--- src/rtl/lock_pkg.sv ---
// Shared types for the keypad lock: FSM state encoding, strobe decode and status colours.
// Pure declarations; no latency or flow control of its own.
package lock_pkg;

    typedef enum logic [2:0] {
        LOCKED   = 3'd0,
        FAIL     = 3'd1,
        LOCKOUT  = 3'd2,
        UNLOCKED = 3'd3,
        PROGRAM  = 3'd4
    } lock_state_e;

    // Only one strobe is acted on per cycle; the rest are dropped.
    typedef enum logic [2:0] {
        EV_NONE,
        EV_KEY,
        EV_PROG,
        EV_ENTER,
        EV_CLEAR
    } strobe_e;

    localparam logic [2:0] RGB_OFF      = 3'b000;
    localparam logic [2:0] RGB_LOCKOUT  = 3'b100;
    localparam logic [2:0] RGB_UNLOCKED = 3'b010;
    localparam logic [2:0] RGB_PROGRAM  = 3'b001;
    localparam logic [2:0] RGB_FAIL     = 3'b110;

    function automatic strobe_e pick_strobe(input logic clear, input logic enter,
                                            input logic prog, input logic key_valid);
        if (clear)          return EV_CLEAR;
        else if (enter)     return EV_ENTER;
        else if (prog)      return EV_PROG;
        else if (key_valid) return EV_KEY;
        else                return EV_NONE;
    endfunction

    function automatic logic [2:0] state_rgb(input lock_state_e s);
        case (s)
            LOCKOUT:  return RGB_LOCKOUT;
            UNLOCKED: return RGB_UNLOCKED;
            PROGRAM:  return RGB_PROGRAM;
            FAIL:     return RGB_FAIL;
            default:  return RGB_OFF;
        endcase
    endfunction

endpackage

--- src/rtl/lock_tick_timer.sv ---
// Counts timebase ticks since the last clear and flags the tick that reaches the limit.
// done is combinational on the tick that completes the count; clear takes effect next cycle.
// No backpressure: ticks arriving while clear is held are not counted.
module lock_tick_timer #(
    parameter int W = 8
) (
    input  logic         clk,
    input  logic         rst,
    input  logic         tick,
    input  logic         clr,
    input  logic [W-1:0] limit,
    output logic         done
);

    logic [W-1:0] cnt_q;

    always_ff @(posedge clk) begin
        if (!rst) begin
            cnt_q <= '0;
        end else if (clr) begin
            cnt_q <= '0;
        end else if (tick) begin
            cnt_q <= cnt_q + W'(1);
        end
    end

    // done does not look at clr so the FSM can derive clr from its next state without a loop.
    assign done = tick && (cnt_q == limit - W'(1));

endmodule

--- src/rtl/lock_entry_sequencer.sv ---
// Keypad code entry, password compare, attempt/lockout/auto-relock policy and password reprogram.
// All outputs registered: one cycle from sampled strobe to visible effect.
// No backpressure: strobes are single-cycle, lower-priority ones in the same cycle are dropped.
module lock_entry_sequencer
    import lock_pkg::*;
#(
    parameter int               CODE_DIGITS   = 4,
    parameter int               MAX_ATTEMPTS  = 3,
    parameter int               LOCKOUT_TICKS = 250,
    parameter int               UNLOCK_TICKS  = 125,
    parameter logic [4*CODE_DIGITS-1:0] DEFAULT_CODE = 16'h1234
) (
    input  logic                     clk,
    input  logic                     rst,
    input  logic                     tick_in,
    input  logic                     key_valid,
    input  logic [3:0]               key_value,
    input  logic                     enter,
    input  logic                     clear,
    input  logic                     prog,
    output logic [4*CODE_DIGITS-1:0] entry_digits,
    output logic [2:0]               digit_count,
    output logic [1:0]               attempts_left,
    output logic [2:0]               state_o,
    output logic                     unlocked,
    output logic [2:0]               rgb
);

    localparam int CW = 4 * CODE_DIGITS;
    localparam int TMAX = (LOCKOUT_TICKS > UNLOCK_TICKS) ? LOCKOUT_TICKS : UNLOCK_TICKS;
    localparam int TW = $clog2(TMAX + 1);

    lock_state_e     state_q, state_n;
    logic [CW-1:0]   buf_q, buf_n;
    logic [CW-1:0]   pw_q, pw_n;
    logic [2:0]      cnt_q, cnt_n;
    logic [1:0]      att_q, att_n;
    logic [2:0]      rgb_q, rgb_n;
    logic            unl_q, unl_n;
    strobe_e         ev;
    logic            tmr_clr;
    logic            tmr_done;
    logic [TW-1:0]   tmr_limit;
    logic            buf_full;

    assign ev       = pick_strobe(clear, enter, prog, key_valid);
    assign buf_full = (cnt_q == 3'(CODE_DIGITS));

    // One counter serves both lockout and idle-relock; it is held clear in every other state.
    assign tmr_limit = (state_q == LOCKOUT) ? TW'(LOCKOUT_TICKS) : TW'(UNLOCK_TICKS);
    assign tmr_clr   = (state_n != state_q)
                    || !((state_q == LOCKOUT) || (state_q == UNLOCKED))
                    || ((state_q == UNLOCKED) && (ev != EV_NONE));

    lock_tick_timer #(.W(TW)) u_timer (
        .clk   (clk),
        .rst   (rst),
        .tick  (tick_in),
        .clr   (tmr_clr),
        .limit (tmr_limit),
        .done  (tmr_done)
    );

    always_ff @(posedge clk) begin
        if (!rst) begin
            state_q <= LOCKED;
            buf_q   <= '0;
            pw_q    <= DEFAULT_CODE;
            cnt_q   <= '0;
            att_q   <= 2'(MAX_ATTEMPTS);
            rgb_q   <= RGB_OFF;
            unl_q   <= 1'b0;
        end else begin
            state_q <= state_n;
            buf_q   <= buf_n;
            pw_q    <= pw_n;
            cnt_q   <= cnt_n;
            att_q   <= att_n;
            rgb_q   <= rgb_n;
            unl_q   <= unl_n;
        end
    end

    always_comb begin
        state_n = state_q;
        buf_n   = buf_q;
        pw_n    = pw_q;
        cnt_n   = cnt_q;
        att_n   = att_q;
        case (state_q)
            LOCKED: begin
                case (ev)
                    EV_CLEAR: begin
                        buf_n = '0;
                        cnt_n = '0;
                    end
                    EV_ENTER: begin
                        if (buf_full) begin
                            buf_n = '0;
                            cnt_n = '0;
                            if (buf_q == pw_q) begin
                                state_n = UNLOCKED;
                                att_n   = 2'(MAX_ATTEMPTS);
                            end else if (att_q == 2'd1) begin
                                state_n = LOCKOUT;
                                att_n   = '0;
                            end else begin
                                state_n = FAIL;
                                att_n   = att_q - 2'd1;
                            end
                        end
                    end
                    EV_KEY: begin
                        if (!buf_full) begin
                            buf_n = {buf_q[CW-5:0], key_value};
                            cnt_n = cnt_q + 3'd1;
                        end
                    end
                    default: ;
                endcase
            end
            FAIL: begin
                if (tick_in) state_n = LOCKED;
            end
            LOCKOUT: begin
                if (tmr_done) begin
                    state_n = LOCKED;
                    att_n   = 2'(MAX_ATTEMPTS);
                end
            end
            UNLOCKED: begin
                case (ev)
                    EV_ENTER: state_n = LOCKED;
                    EV_PROG: begin
                        state_n = PROGRAM;
                        buf_n   = '0;
                        cnt_n   = '0;
                    end
                    EV_NONE: begin
                        if (tmr_done) state_n = LOCKED;
                    end
                    default: ;
                endcase
            end
            PROGRAM: begin
                case (ev)
                    EV_CLEAR: begin
                        state_n = UNLOCKED;
                        buf_n   = '0;
                        cnt_n   = '0;
                    end
                    EV_ENTER: begin
                        if (buf_full) begin
                            state_n = UNLOCKED;
                            pw_n    = buf_q;
                            buf_n   = '0;
                            cnt_n   = '0;
                        end
                    end
                    EV_KEY: begin
                        if (!buf_full) begin
                            buf_n = {buf_q[CW-5:0], key_value};
                            cnt_n = cnt_q + 3'd1;
                        end
                    end
                    default: ;
                endcase
            end
            default: state_n = LOCKED;
        endcase
    end

    // Status outputs are decoded from the next state so they register alongside it.
    always_comb begin
        rgb_n = state_rgb(state_n);
        unl_n = (state_n == UNLOCKED) || (state_n == PROGRAM);
    end

    assign entry_digits  = buf_q;
    assign digit_count   = cnt_q;
    assign attempts_left = att_q;
    assign state_o       = state_q;
    assign unlocked      = unl_q;
    assign rgb           = rgb_q;

endmodule

--- config.mk ---
export PLATFORM = asap7
export DESIGN_NAME = lock_entry_sequencer
export DESIGN_NICKNAME = d
export VERILOG_FILES = /design/src/rtl/lock_pkg.sv /design/src/rtl/lock_tick_timer.sv /design/src/rtl/lock_entry_sequencer.sv
export SDC_FILE = /design/constraint.sdc
export NUM_CORES = 1
export LEC_CHECK = 0
export ABC_AREA = 1
export BUFFER_PORTS_ARGS = -buffer_cell BUFx2_ASAP7_75t_R
export CAP_MARGIN = 5
export CORE_MARGIN = 1.5
export CORE_UTILIZATION = 60
export CORNER = WC
export CTS_CLUSTER_DIAMETER = 30
export DETAILED_ROUTE_END_ITERATION = 16
export PLACE_DENSITY = 0.8
export SYNTH_ARGS = -nofsm -noshare
export SYNTH_HDL_FRONTEND = slang
export SYNTH_HIERARCHICAL = 1
export SYNTH_MINIMUM_KEEP_SIZE = 0
export SYNTH_SLANG_ARGS = --single-unit
--- constraint.sdc ---
# times in ps, capacitances in fF
create_clock -name clk -period 1715 [get_ports clk]
set_input_delay 343 -clock clk [delete_from_list [all_inputs] [get_ports clk]]
set_output_delay 343 -clock clk [all_outputs]
set_load 2 [all_outputs]
--- asap7_excerpts/config.mk ---
# Excerpt of asap7/config.mk
# The design's config.mk overrides what is set with ?=.
export DONT_USE_CELLS          = *x1p*_ASAP7* *xp*_ASAP7*
export DONT_USE_CELLS          += SDF* ICG*
export IO_PLACER_H             ?= M4
export IO_PLACER_V             ?= M5
export MIN_ROUTING_LAYER       ?= M2
export MIN_CLK_ROUTING_LAYER   ?= M4
export MAX_ROUTING_LAYER       ?= M7
--- asap7_excerpts/tech.lef ---
# Excerpt of asap7/lef/asap7_tech_1x_201209.lef
LAYER M1
  TYPE ROUTING ;
  DIRECTION VERTICAL ;
  PITCH 0.036 ;
  WIDTH 0.018 ;
END M1
LAYER M2
  TYPE ROUTING ;
  DIRECTION HORIZONTAL ;
  WIDTH 0.018 ;
  PITCH 0.045 0.036 ;
END M2
LAYER M3
  TYPE ROUTING ;
  DIRECTION VERTICAL ;
  PITCH 0.036 ;
  WIDTH 0.018 ;
END M3
LAYER M4
  TYPE ROUTING ;
  DIRECTION HORIZONTAL ;
  PITCH 0.048 ;
  WIDTH 0.024 ;
END M4
LAYER M5
  TYPE ROUTING ;
  DIRECTION VERTICAL ;
  PITCH 0.048 ;
  WIDTH 0.024 ;
END M5
LAYER M6
  TYPE ROUTING ;
  DIRECTION HORIZONTAL ;
  PITCH 0.064 ;
  WIDTH 0.032 ;
END M6
LAYER M7
  TYPE ROUTING ;
  DIRECTION VERTICAL ;
  PITCH 0.064 ;
  WIDTH 0.032 ;
  TYPE ROUTING ;
  DIRECTION VERTICAL ;
END M7
# Excerpt of asap7/lef/asap7sc7p5t_28_R_1x_220121a.lef
SITE asap7sc7p5t
  CLASS CORE ;
  SIZE 0.054 BY 0.270 ;
END asap7sc7p5t
--- asap7_excerpts/setRC.tcl ---
# Excerpt of asap7/setRC.tcl
# kohm/um and fF/um, for estimates until the routed wires are extracted.
set_layer_rc -layer M2 -resistance 4.62311E-02 -capacitance 1.84542E-01
set_layer_rc -layer M3 -resistance 3.63251E-02 -capacitance 1.53955E-01
set_layer_rc -layer M4 -resistance 2.03083E-02 -capacitance 1.89434E-01
set_layer_rc -layer M5 -resistance 1.93005E-02 -capacitance 1.71593E-01
set_layer_rc -layer M6 -resistance 1.18619E-02 -capacitance 1.76146E-01
set_layer_rc -layer M7 -resistance 1.25311E-02 -capacitance 1.47030E-01
set_wire_rc -signal -resistance 3.23151E-02 -capacitance 1.73323E-01
set_wire_rc -clock -resistance 5.13971E-02 -capacitance 1.44549E-01
--- asap7_excerpts/cells.lib ---
/* An excerpt, not the whole library; the values are those that the flow read. It holds, for a
   selection of cell families, the type with the most total area after synthesis. Some cells of the
   worst setup path after layout are included. Delay tables are given for some arcs of that path,
   cut to the rows and columns near its slews and loads. Where several tables fit an arc's edges,
   the slowest sets its delay; tables that set no delay on this path are left out. Units and nominal
   conditions, the same in each file, are given once. Other cells, attributes and tables are
   omitted. */
/* asap7/lib/NLDM/asap7sc7p5t_INVBUF_RVT_SS_nldm_220122.lib.gz */
library (asap7sc7p5t_INVBUF_RVT_SS_nldm_211120) {
  delay_model : table_lookup;
  capacitive_load_unit (1,ff);
  leakage_power_unit : "1pW";
  time_unit : "1ps";
  voltage_unit : "1V";
  input_threshold_pct_fall : 50;
  input_threshold_pct_rise : 50;
  nom_temperature : 100;
  nom_voltage : 0.63;
  output_threshold_pct_fall : 50;
  output_threshold_pct_rise : 50;
  slew_lower_threshold_pct_fall : 10;
  slew_lower_threshold_pct_rise : 10;
  slew_upper_threshold_pct_fall : 90;
  slew_upper_threshold_pct_rise : 90;
  operating_conditions (PVT_0P63V_100C) {
    process : 1;
    temperature : 100;
    voltage : 0.63;
  }
  lu_table_template (delay_template_7x7_x1) {
    variable_1 : input_net_transition;
    variable_2 : total_output_net_capacitance;
  }
  cell (INVx2_ASAP7_75t_R) {
    area : 0.05832;
    pin (Y) {
      direction : output;
      function : "!A";
      max_capacitance : 92.16;
      timing () {
        related_pin : "A";
        timing_sense : negative_unate;
        timing_type : combinational;
        cell_fall (delay_template_7x7_x1) {
          index_1 ("40, 80, 160, 320");
          index_2 ("2.88, 5.76, 11.52");
          values ( \
            "22.8326, 31.5101, 45.5291", \
            "31.2309, 43.3065, 60.842", \
            "42.288, 59.2652, 84.1483", \
            "57.5085, 81.2322, 115.708" \
          );
        }
      }
    }
    pin (A) {
      direction : input;
      capacitance : 1.10936;
    }
  }
}
/* asap7/lib/NLDM/asap7sc7p5t_OA_RVT_SS_nldm_211120.lib.gz */
library (asap7sc7p5t_OA_RVT_SS_nldm_211120) {
  lu_table_template (delay_template_7x7_x1) {
    variable_1 : input_net_transition;
    variable_2 : total_output_net_capacitance;
  }
  cell (OAI21x1_ASAP7_75t_R) {
    area : 0.11664;
    pin (Y) {
      direction : output;
      function : "(!A1 * !A2) + (!B)";
      max_capacitance : 46.08;
      timing () {
        related_pin : "B";
        timing_sense : negative_unate;
        timing_type : combinational;
        when : "(!A1 * A2)";
        cell_fall (delay_template_7x7_x1) {
          index_1 ("20, 40, 80");
          index_2 ("0.72, 1.44, 2.88");
          values ( \
            "16.2831, 19.6217, 26.0018", \
            "21.2404, 25.5968, 32.918", \
            "27.8851, 33.9448, 43.7124" \
          );
        }
      }
    }
    pin (A1) {
      direction : input;
      capacitance : 1.02824;
    }
    pin (A2) {
      direction : input;
      capacitance : 0.874367;
    }
    pin (B) {
      direction : input;
      capacitance : 1.16756;
    }
  }
}
/* asap7/lib/NLDM/asap7sc7p5t_SEQ_RVT_SS_nldm_220123.lib */
library (asap7sc7p5t_SEQ_RVT_SS_nldm_220123) {
  lu_table_template (delay_template_7x7) {
    variable_1 : input_net_transition;
    variable_2 : total_output_net_capacitance;
  }
  cell (DFFHQNx1_ASAP7_75t_R) {
    area : 0.2916;
    leakage_power () {
      value : 3148.24;
    }
    pin (QN) {
      direction : output;
      function : "IQN";
      max_capacitance : 46.08;
      timing () {
        related_pin : "CLK";
        timing_sense : non_unate;
        timing_type : rising_edge;
        cell_rise (delay_template_7x7) {
          index_1 ("20, 40, 80");
          index_2 ("5.76, 11.52");
          values ( \
            "115.641, 153.635", \
            "122.435, 160.434", \
            "132.8, 170.79" \
          );
        }
      }
    }
    pin (CLK) {
      direction : input;
      capacitance : 0.446638;
    }
    pin (D) {
      direction : input;
      capacitance : 0.524726;
    }
    ff (IQN,IQNN) {
      clocked_on : "CLK";
      next_state : "!D";
    }
  }
}
/* asap7/lib/NLDM/asap7sc7p5t_SIMPLE_RVT_SS_nldm_211120.lib.gz */
library (asap7sc7p5t_SIMPLE_RVT_SS_nldm_211120) {
  lu_table_template (delay_template_7x7_x1) {
    variable_1 : input_net_transition;
    variable_2 : total_output_net_capacitance;
  }
  cell (AND4x1_ASAP7_75t_R) {
    area : 0.10206;
    pin (Y) {
      direction : output;
      function : "(A * B * C * D)";
      max_capacitance : 46.08;
      timing () {
        related_pin : "D";
        timing_sense : positive_unate;
        timing_type : combinational;
        cell_fall (delay_template_7x7_x1) {
          index_1 ("20, 40, 80");
          index_2 ("0.72, 1.44, 2.88");
          values ( \
            "28.7944, 32.9311, 40.3888", \
            "35.5116, 39.6802, 47.1452", \
            "45.2377, 49.5984, 57.2879" \
          );
        }
      }
    }
    pin (A) {
      direction : input;
      capacitance : 0.553061;
    }
    pin (B) {
      direction : input;
      capacitance : 0.510941;
    }
    pin (C) {
      direction : input;
      capacitance : 0.507309;
    }
    pin (D) {
      direction : input;
      capacitance : 0.526481;
    }
  }
  cell (NAND2x1_ASAP7_75t_R) {
    area : 0.08748;
    leakage_power () {
      value : 1019.9;
    }
    pin (Y) {
      direction : output;
      function : "(!A) + (!B)";
      max_capacitance : 46.08;
    }
    pin (A) {
      direction : input;
      capacitance : 0.924899;
    }
    pin (B) {
      direction : input;
      capacitance : 0.924444;
    }
  }
  cell (NAND2x2_ASAP7_75t_R) {
    area : 0.1458;
    pin (Y) {
      direction : output;
      function : "(!A) + (!B)";
      max_capacitance : 92.16;
      timing () {
        related_pin : "A";
        timing_sense : negative_unate;
        timing_type : combinational;
        cell_rise (delay_template_7x7_x1) {
          index_1 ("10, 20, 40");
          index_2 ("1.44, 2.88");
          values ( \
            "16.5753, 21.4107", \
            "20.1572, 24.9434", \
            "26.9107, 32.4294" \
          );
        }
      }
    }
    pin (A) {
      direction : input;
      capacitance : 1.79122;
    }
    pin (B) {
      direction : input;
      capacitance : 1.91095;
    }
  }
  cell (NOR2x2_ASAP7_75t_R) {
    area : 0.1458;
    pin (Y) {
      direction : output;
      function : "(!A * !B)";
      max_capacitance : 92.16;
      timing () {
        related_pin : "B";
        timing_sense : negative_unate;
        timing_type : combinational;
        cell_fall (delay_template_7x7_x1) {
          index_1 ("20, 40");
          index_2 ("1.44, 2.88");
          values ( \
            "15.6109, 19.4243", \
            "20.764, 25.9905" \
          );
        }
      }
    }
    pin (A) {
      direction : input;
      capacitance : 1.81013;
    }
    pin (B) {
      direction : input;
      capacitance : 1.92722;
    }
  }
  cell (XOR2x2_ASAP7_75t_R) {
    area : 0.16038;
    leakage_power () {
      value : 3291.53;
    }
    pin (Y) {
      direction : output;
      function : "(A * !B) + (!A * B)";
      max_capacitance : 92.16;
      timing () {
        related_pin : "A";
        timing_sense : negative_unate;
        timing_type : combinational;
        when : "B";
        cell_fall (delay_template_7x7_x1) {
          index_1 ("20, 40");
          index_2 ("1.44, 2.88, 5.76");
          values ( \
            "43.435, 47.949, 55.7055", \
            "48.8812, 53.4077, 61.191" \
          );
        }
      }
    }
    pin (A) {
      direction : input;
      capacitance : 0.847255;
    }
    pin (B) {
      direction : input;
      capacitance : 0.901156;
    }
  }
}
Word-level counts from Yosys, hierarchy flattened
Cells that the tools add are included.
Widths: inputs -> output; s select.

operators by class
  add/sub/neg operators = 4
  multiply operators = 0
  div/mod/pow operators = 0
  $lt $le $gt $ge = 0
  equality and inequality tests = 24
  shift operators = 0
  muxes and demuxes = 32
  bitwise gates (word level) = 1
  reduce and logical (&&, ||, !) cells = 17

operators with widths
  operator             count
  $mux 16              3
  $pmux 16 s3          1
  $pmux 16 s2          1
  $mux 3               9
  $eq 3x2->1 const B   6
  $mux 2               9
  $pmux 3 s3           2
  $eq 16x16->1         1
  $pmux 3 s5           1
  $eq 3x3->1 const B   4
  $pmux 3 s2           2
  $pmux 3 s4           1
  $eq 3x1->1 const B   3
  $add 8x1->8 const B  1
  $eq 8x8->1           1
  $mux 8               1
  $sub 8x1->8 const B  1
  $logic_not 3->1      2
  $ne 2x2->1 const B   3
  $ne 3x3->1 const B   2
  $reduce_and 5->1     1
  $logic_or 1x1->1     4
  $ne 4x1->1 const B   1
  $pmux 2 s2           1
  other kinds (14)     17

word-level totals
  register bits after elaboration = 52
  latch bits = 0
  memory bits (writable) = 0
  ROM bits = 0
  input port bits = 11
  memories kept = 0

Longest topological paths before layout
  depth in word-level cells = 12
  mapped depth = 20
  mapped depth without buffers = 19

By module
Netlist, hierarchy kept.

by module, submodules not included
  module                instances  cells an instance  area each (µm²)  sequential area each (µm²)
  lock_entry_sequencer  1          318                38.098           12.830
  lock_tick_timer       1          80                 10.279           2.333

Worst setup path after synthesis
OpenSTA, ideal clock, no wires.

  kind = input -> register
  start point = in tick_in
  end point = reg u_timer.cnt_q[0]
  setup time = 28.1 ps
  arrival time = 651.6 ps
  path slack = 1035.3 ps
  stages on the path = 12
  path through = OAI21x1 -> AOI21x1 -> NAND2x2 -> NOR2x2 -> NAND2x2 -> NOR2x2 -> AND4x1 -> OAI21x1 -> OAI21x1 -> NOR2x1 -> OA21x2 -> AND2x2

on the way
  word-level cells in the longest chain between the ends = 8
  elaborated cells on any way between the ends = 9
  classes of those cells = eq/ne (1); mux (4); reduce/logical (4)

ends and longest elaborated chain
  item                                line                                                      RTL
  from (decl)                         lock_entry_sequencer.sv:15                                input logic tick_in,
  $logic_and 1x1->1 *                 lock_tick_timer.sv:28                                     assign done = tick && (cnt_q == limit - W'(1));
  net tmr_done                        lock_entry_sequencer.sv:42                                logic tmr_done;
  $mux 3 *                            lock_entry_sequencer.sv:126, lock_entry_sequencer.sv:140
  $pmux 3 s3                          lock_entry_sequencer.sv:132                               case (ev)
  $pmux 3 s5 *                        lock_entry_sequencer.sv:90                                case (state_q)
  $ne 3x3->1 *                        lock_entry_sequencer.sv:51                                assign tmr_clr = (state_n != state_q)
  $logic_or 1x1->1 *                  lock_entry_sequencer.sv:52                                || !((state_q == LOCKOUT) || (state_q == UNLOCKED))
  $logic_or 1x1->1 *                  lock_entry_sequencer.sv:53                                || ((state_q == UNLOCKED) && (ev != EV_NONE));
  net tmr_clr                         lock_entry_sequencer.sv:41                                logic tmr_clr;
  $reduce_or 2->1 (no source line) *  n/a
  to (signal assigned)                lock_tick_timer.sv:23                                     cnt_q <= cnt_q + W'(1);
  to (decl)                           lock_tick_timer.sv:15                                     logic [W-1:0] cnt_q;

The timed path passes the listed nets; every way through them passes the cells marked *.
A chain may end at the register's enable or synchronous reset.

Worst setup path in the final report
  start point = reg state_q[0] (netlist: state_o[0])
  end point = reg u_timer.cnt_q[0]

on the way
  word-level cells in the longest chain between the ends = 12
  elaborated cells on any way between the ends = 24
  classes of those cells = add/sub (1); eq/ne (6); mux (9); reduce/logical (8)

ends and longest elaborated chain
  item                                line                                                      RTL
  from (decl)                         lock_entry_sequencer.sv:33                                lock_state_e state_q, state_n;
  from (signal assigned)              lock_entry_sequencer.sv:74                                state_q <= state_n;
  $eq 3x2->1 *                        lock_entry_sequencer.sv:50                                assign tmr_limit = (state_q == LOCKOUT) ? TW'(LOCKOUT_TICKS) : TW'(UNLOCK_TICKS);
  $mux 8 *                            lock_entry_sequencer.sv:50
  net tmr_limit[0]                    lock_entry_sequencer.sv:43                                logic [TW-1:0] tmr_limit;
  $sub 8x1->8 *                       lock_tick_timer.sv:28
  $eq 8x8->1 *                        lock_tick_timer.sv:28
  $logic_and 1x1->1 *                 lock_tick_timer.sv:28
  net tmr_done                        lock_entry_sequencer.sv:42
  $mux 3 *                            lock_entry_sequencer.sv:126, lock_entry_sequencer.sv:140
  $pmux 3 s3                          lock_entry_sequencer.sv:132
  $pmux 3 s5 *                        lock_entry_sequencer.sv:90
  $ne 3x3->1 *                        lock_entry_sequencer.sv:51
  $logic_or 1x1->1 *                  lock_entry_sequencer.sv:52
  $logic_or 1x1->1 *                  lock_entry_sequencer.sv:53
  net tmr_clr                         lock_entry_sequencer.sv:41
  $reduce_or 2->1 (no source line) *  n/a

Marked as above.

Cells and area after synthesis, for the excerpt's cell types
instances and area
  cell type         count  area of all instances (µm²)
  DFFHQNx1          52     15.163
  NAND2x1           50     4.374
  XOR2x2            19     3.047
  OAI21x1           21     2.449
  NOR2x2            6      0.875
  NAND2x2           4      0.583
  INVx2             3      0.175
  AND4x1            1      0.102
  other types (27)  242    21.608
  all cells         398    48.376

Worst setup path after layout, arc by arc
Loads are pin plus wire capacitance. Wire resistance can move a delay away from a plain table lookup.

launch
  kind = register -> register
  launch clock arrival = 87.7 ps

arcs
  cell type  arc      transitions  input wire delay (ps)  slew at the input (ps)  load capacitance (fF)  cell delay (ps)
  DFFHQNx1   CLK->QN  rise->rise   0.0                    72.3                    6.89                   137.8
  AND3x1     B->Y     rise->rise   0.6                    116.2                   7.99                   104.8
  INVx2      A->Y     rise->fall   0.5                    126.4                   9.97                   68.0
  NOR2x1     A->Y     fall->rise   0.3                    84.1                    1.44                   34.3
  XOR2x1     A->Y     rise->rise   0.1                    46.1                    0.83                   38.4
  XOR2x2     A->Y     rise->fall   0.1                    34.5                    1.79                   48.4
  NAND2x2    A->Y     fall->rise   0.1                    20.8                    2.43                   23.6
  NOR2x2     B->Y     rise->fall   0.5                    28.6                    2.04                   19.6
  NAND2x2    A->Y     fall->rise   0.2                    20.2                    2.03                   22.1
  NOR2x2     B->Y     rise->fall   0.2                    25.6                    1.65                   17.6
  AND4x1     D->Y     fall->fall   0.3                    22.2                    1.90                   36.0
  OAI21x1    A2->Y    fall->rise   0.1                    25.0                    2.35                   30.5
  OAI21x1    B->Y     rise->fall   0.2                    47.6                    0.98                   24.2
  NOR2x1     A->Y     fall->rise   0.1                    25.1                    5.65                   51.2
  OA21x2     B->Y     rise->rise   0.2                    91.1                    0.73                   47.1
  AND2x2     B->Y     rise->rise   0.1                    16.1                    0.67                   28.6

end of the path
  arrival time = 823.6 ps
  required time = 1781.9 ps
  path slack = 958.3 ps

==> results.py <==
metrics = {
    "outcome": {
        "status": "completed",
    },
    "logic_synthesis": {
        "async_reset_ff_share_pct": 0,
        "yosys.area.top_type": "DFFHQNx1",
        "syn_area_per_cell_um2": 0.122,
        "syn-instance-count": 398,
        "seq_area_frac_synth_pct": 31.3,
        "yosys-top-cells-area": "DFFHQNx1 31%, NAND2x1 9.0%, XOR2x2 6.3%",
        "synth_cell_types": 35,
        "synth_seq_cells": 52,
        "synthFlopType": "DFFHQNx1",
        "synth_area_um2": 48.4,
        "yosys_warnings": 33,
        "synth_top_area_share_pct": 31.3,
    },
    "sta": {
        "finalSetupViolations": 0,
        "finalCritPeriodShare_pct": 44.1,
        "timing.fmax_mhz": 1320,
        "tns_ps": 0,
        "finalMaxSlewViolations": 0,
        "setup_slack_ps": 958,
        "worst_pin_slew_ps": 217,
        "slew_headroom_pct": 32.2,
        "hold_violations": 0,
        "grt_setup_unrepaired": "false",
        "layout_min_cycle_time_ps": 757,
        "skew_ps": 11.2,
    },
    "floorplan": {
        "row_count": 32,
        "die_w_um": 12.0,
        "initial_utilization_pct": 62.5,
        "ios": 39,
        "fp.coreArea_um2": 77.4,
        "dieArea_um2": 143,
        "fp.dieH_um": 12.0,
    },
    "global_route": {
        "gr-total-overflow": 0,
        "gr-usage-all-layers_pct": 6.84,
        "grt_max_degree": 33,
        "grt_pass1_vias": 3045,
        "grt_pass1_wl_um": 1350,
    },
    "routing": {
        "remaining_drc_errors": 0,
        "routed_via_density": 6.33,
        "wl_per_cell_um": 1.58,
        "routed_wl_um": 778,
        "vias": 3113,
        "dr.pass1.iters": 4,
        "ant_nets": 0,
        "first_iter_violations": 58,
    },
    "min_path": {
        "hp-class": "reg -> reg",
        "hold-path-cell-count": 2,
    },
    "worst_setup_path": {
        "worstPathCellList": "AND3x1, INVx2, NOR2x1, XOR2x1, XOR2x2, NAND2x2, NOR2x2, NAND2x2, NOR2x2, AND4x1, OAI21x1, OAI21x1, NOR2x1, OA21x2, AND2x2",
        "cp_max_fo": 8,
        "crit_required_ps": 1782,
        "start_kind": "register",
        "path_class": "reg -> reg",
        "cp-end-kind": "register",
        "cp.arrival_ps": 824,
        "worst_path_largest_cell_delay_ps": 138,
        "critPathSlowestCell": "DFFHQNx1",
        "r2r_cells": 15,
    },
    "clock_network": {
        "cts-htree-levels": 2,
        "cts-resized-gates": 0,
        "cts_hold_buf": 0,
        "numCtsBuffers": 5,
        "clk_path_buf_depth": 2,
        "tritoncts": "built",
        "clock_sinks": 52,
        "clock-root-buffer": "BUFx2",
        "clk_pin_slew_ps": 78,
        "cts_setup_buffers": 0,
        "clock_latency_ps": 90,
    },
    "final_layout": {
        "diodes": 0,
        "stdcell_count": 492,
        "area_growth_pct": 7.02,
        "layout-drive-gt1-share_pct": 27.3,
        "finalInstanceArea_um2": 51.8,
        "layout.nets": 438,
    },
    "job": {
        "max_cap_violations": 0,
    },
    "pwr": {
        "p_per_area_nw_per_um2": 854,
        "p_leak_nw": 694,
        "vdd_ir_drop_max_v": 0.000349,
    },
    "placed_design": {
        "placed_cell_area_um2": 51.2,
        "hpwl_um": 590,
        "gp_congestion": 0.523,
        "portBuffers": 38,
        "placedCellCount": 484,
        "place_ws_ps": 953,
    },
}
[flip-flops by register name, indices dropped and copies added, names as in the netlist]
register / cells
digit_count: 3
pw_q: 16
unlocked: 1
u_timer/cnt_q: 8
rgb: 3
state_o: 3
attempts_left: 2
entry_digits: 16
[synthesized netlist by cell type (2+ instances only)]
cell type	count
INVx2	3
OAI21x1	21
AND3x4	2
NAND2x1	50
OR3x1	20
NOR3x1	2
BUFx2	15
OA211x2	11
INVx3	2
BUFx3	6
NOR2x2	6
XOR2x1	3
AND3x1	12
OA21x2	6
DFFHQNx1	52
XOR2x2	19
INVx1	57
NOR2x1	23
AO21x1	29
NOR3x2	2
AOI21x1	25
AND2x2	8
BUFx6f	4
NAND2x2	4
NAND3x1	6
[metrics by stage]
step,hold WS [ps],utilization (%),power (W)
2_1_floorplan,101,-,0.0000326
3_3_place_gp,104,66.1,0.0000332
3_5_place_dp,104,66.1,0.0000332
4_1_cts,103,66.8,0.0000443
5_1_grt,107,66.8,0.0000453
6_report,102,66.8,0.0000442
[cell families after synthesis]
logic type | synth area share (%)
buffers and inverters | 10.8
other | 0.0904
AO/OA/AOI/OAI | 20.3
flip-flops | 31.3
AND/OR/NAND/NOR | 29.8
XOR/XNOR | 7.72
[critical path: cells and delay by family, from the launching register on]
kind | cells | cell delay, ps
AND/OR/NAND/NOR | 9 | 338
flip-flops | 1 | 138
AO/OA/AOI/OAI | 3 | 102
XOR/XNOR | 2 | 87
buffers and inverters | 1 | 68
[final cells by class]
class	instances	area, um2
multi-input cells	256	28.0
repair buffers	39	2.84
fillers	479	25.7
tie cells	10	0.437
inverters	63	2.92
clock buffers	5	0.365
well taps	64	1.87
flip-flops and latches	52	15.2
clock inverters	3	0.219
[worst paths after layout]
check	from	endpoint	slack (ps)
setup / recovery	state_o[0]	u_timer/cnt_q[0]	958
hold / removal	pw_q[2]	pw_q[2]	102
setup reg to reg	state_o[0]	u_timer/cnt_q[0]	958
hold reg to reg	pw_q[2]	pw_q[2]	102
[power breakdown]
group | internal, W | switching [W]
Combinational | 0.000000945 | 0.00000223
Clock | 0.00000302 | 0.00000914
Sequential | 0.0000281 | 0.0000000375
[layer usage]
layer | wire (um) | track usage (%)
M2 | 307 | 14.8
M3 | 400 | 14.5
M4 | 54 | 2.22
M5 | 15 | 1.33
M6 | 0 | 0
M7 | 0 | 0
[cell usage in the layout, fill, tap and decap left out]
cell type,instances
NAND2x1,50
AND4x2,1
AND4x1,1
XOR2x2,19
OR3x1,20
AO21x1,29
OA211x2,11
NOR2x2,6
INVx2,4
AOI21x1,25
OAI21x1,21
INVx1,56
INVx3,5
NAND2x2,4
OR2x2,1
OR4x2,1
OR4x1,1
NAND3x2,1
OA21x2,6
BUFx2,44
NOR2x1,23
NOR3x2,2
DFFHQNx1,52
AND2x2,8
XOR2x1,3
TIEHIx1,10
XNOR2x2,1
NAND3x1,6
AND3x1,12
AND3x4,2
INVx4,1
NOR3x1,2
(Power assumes the default switching activity.)
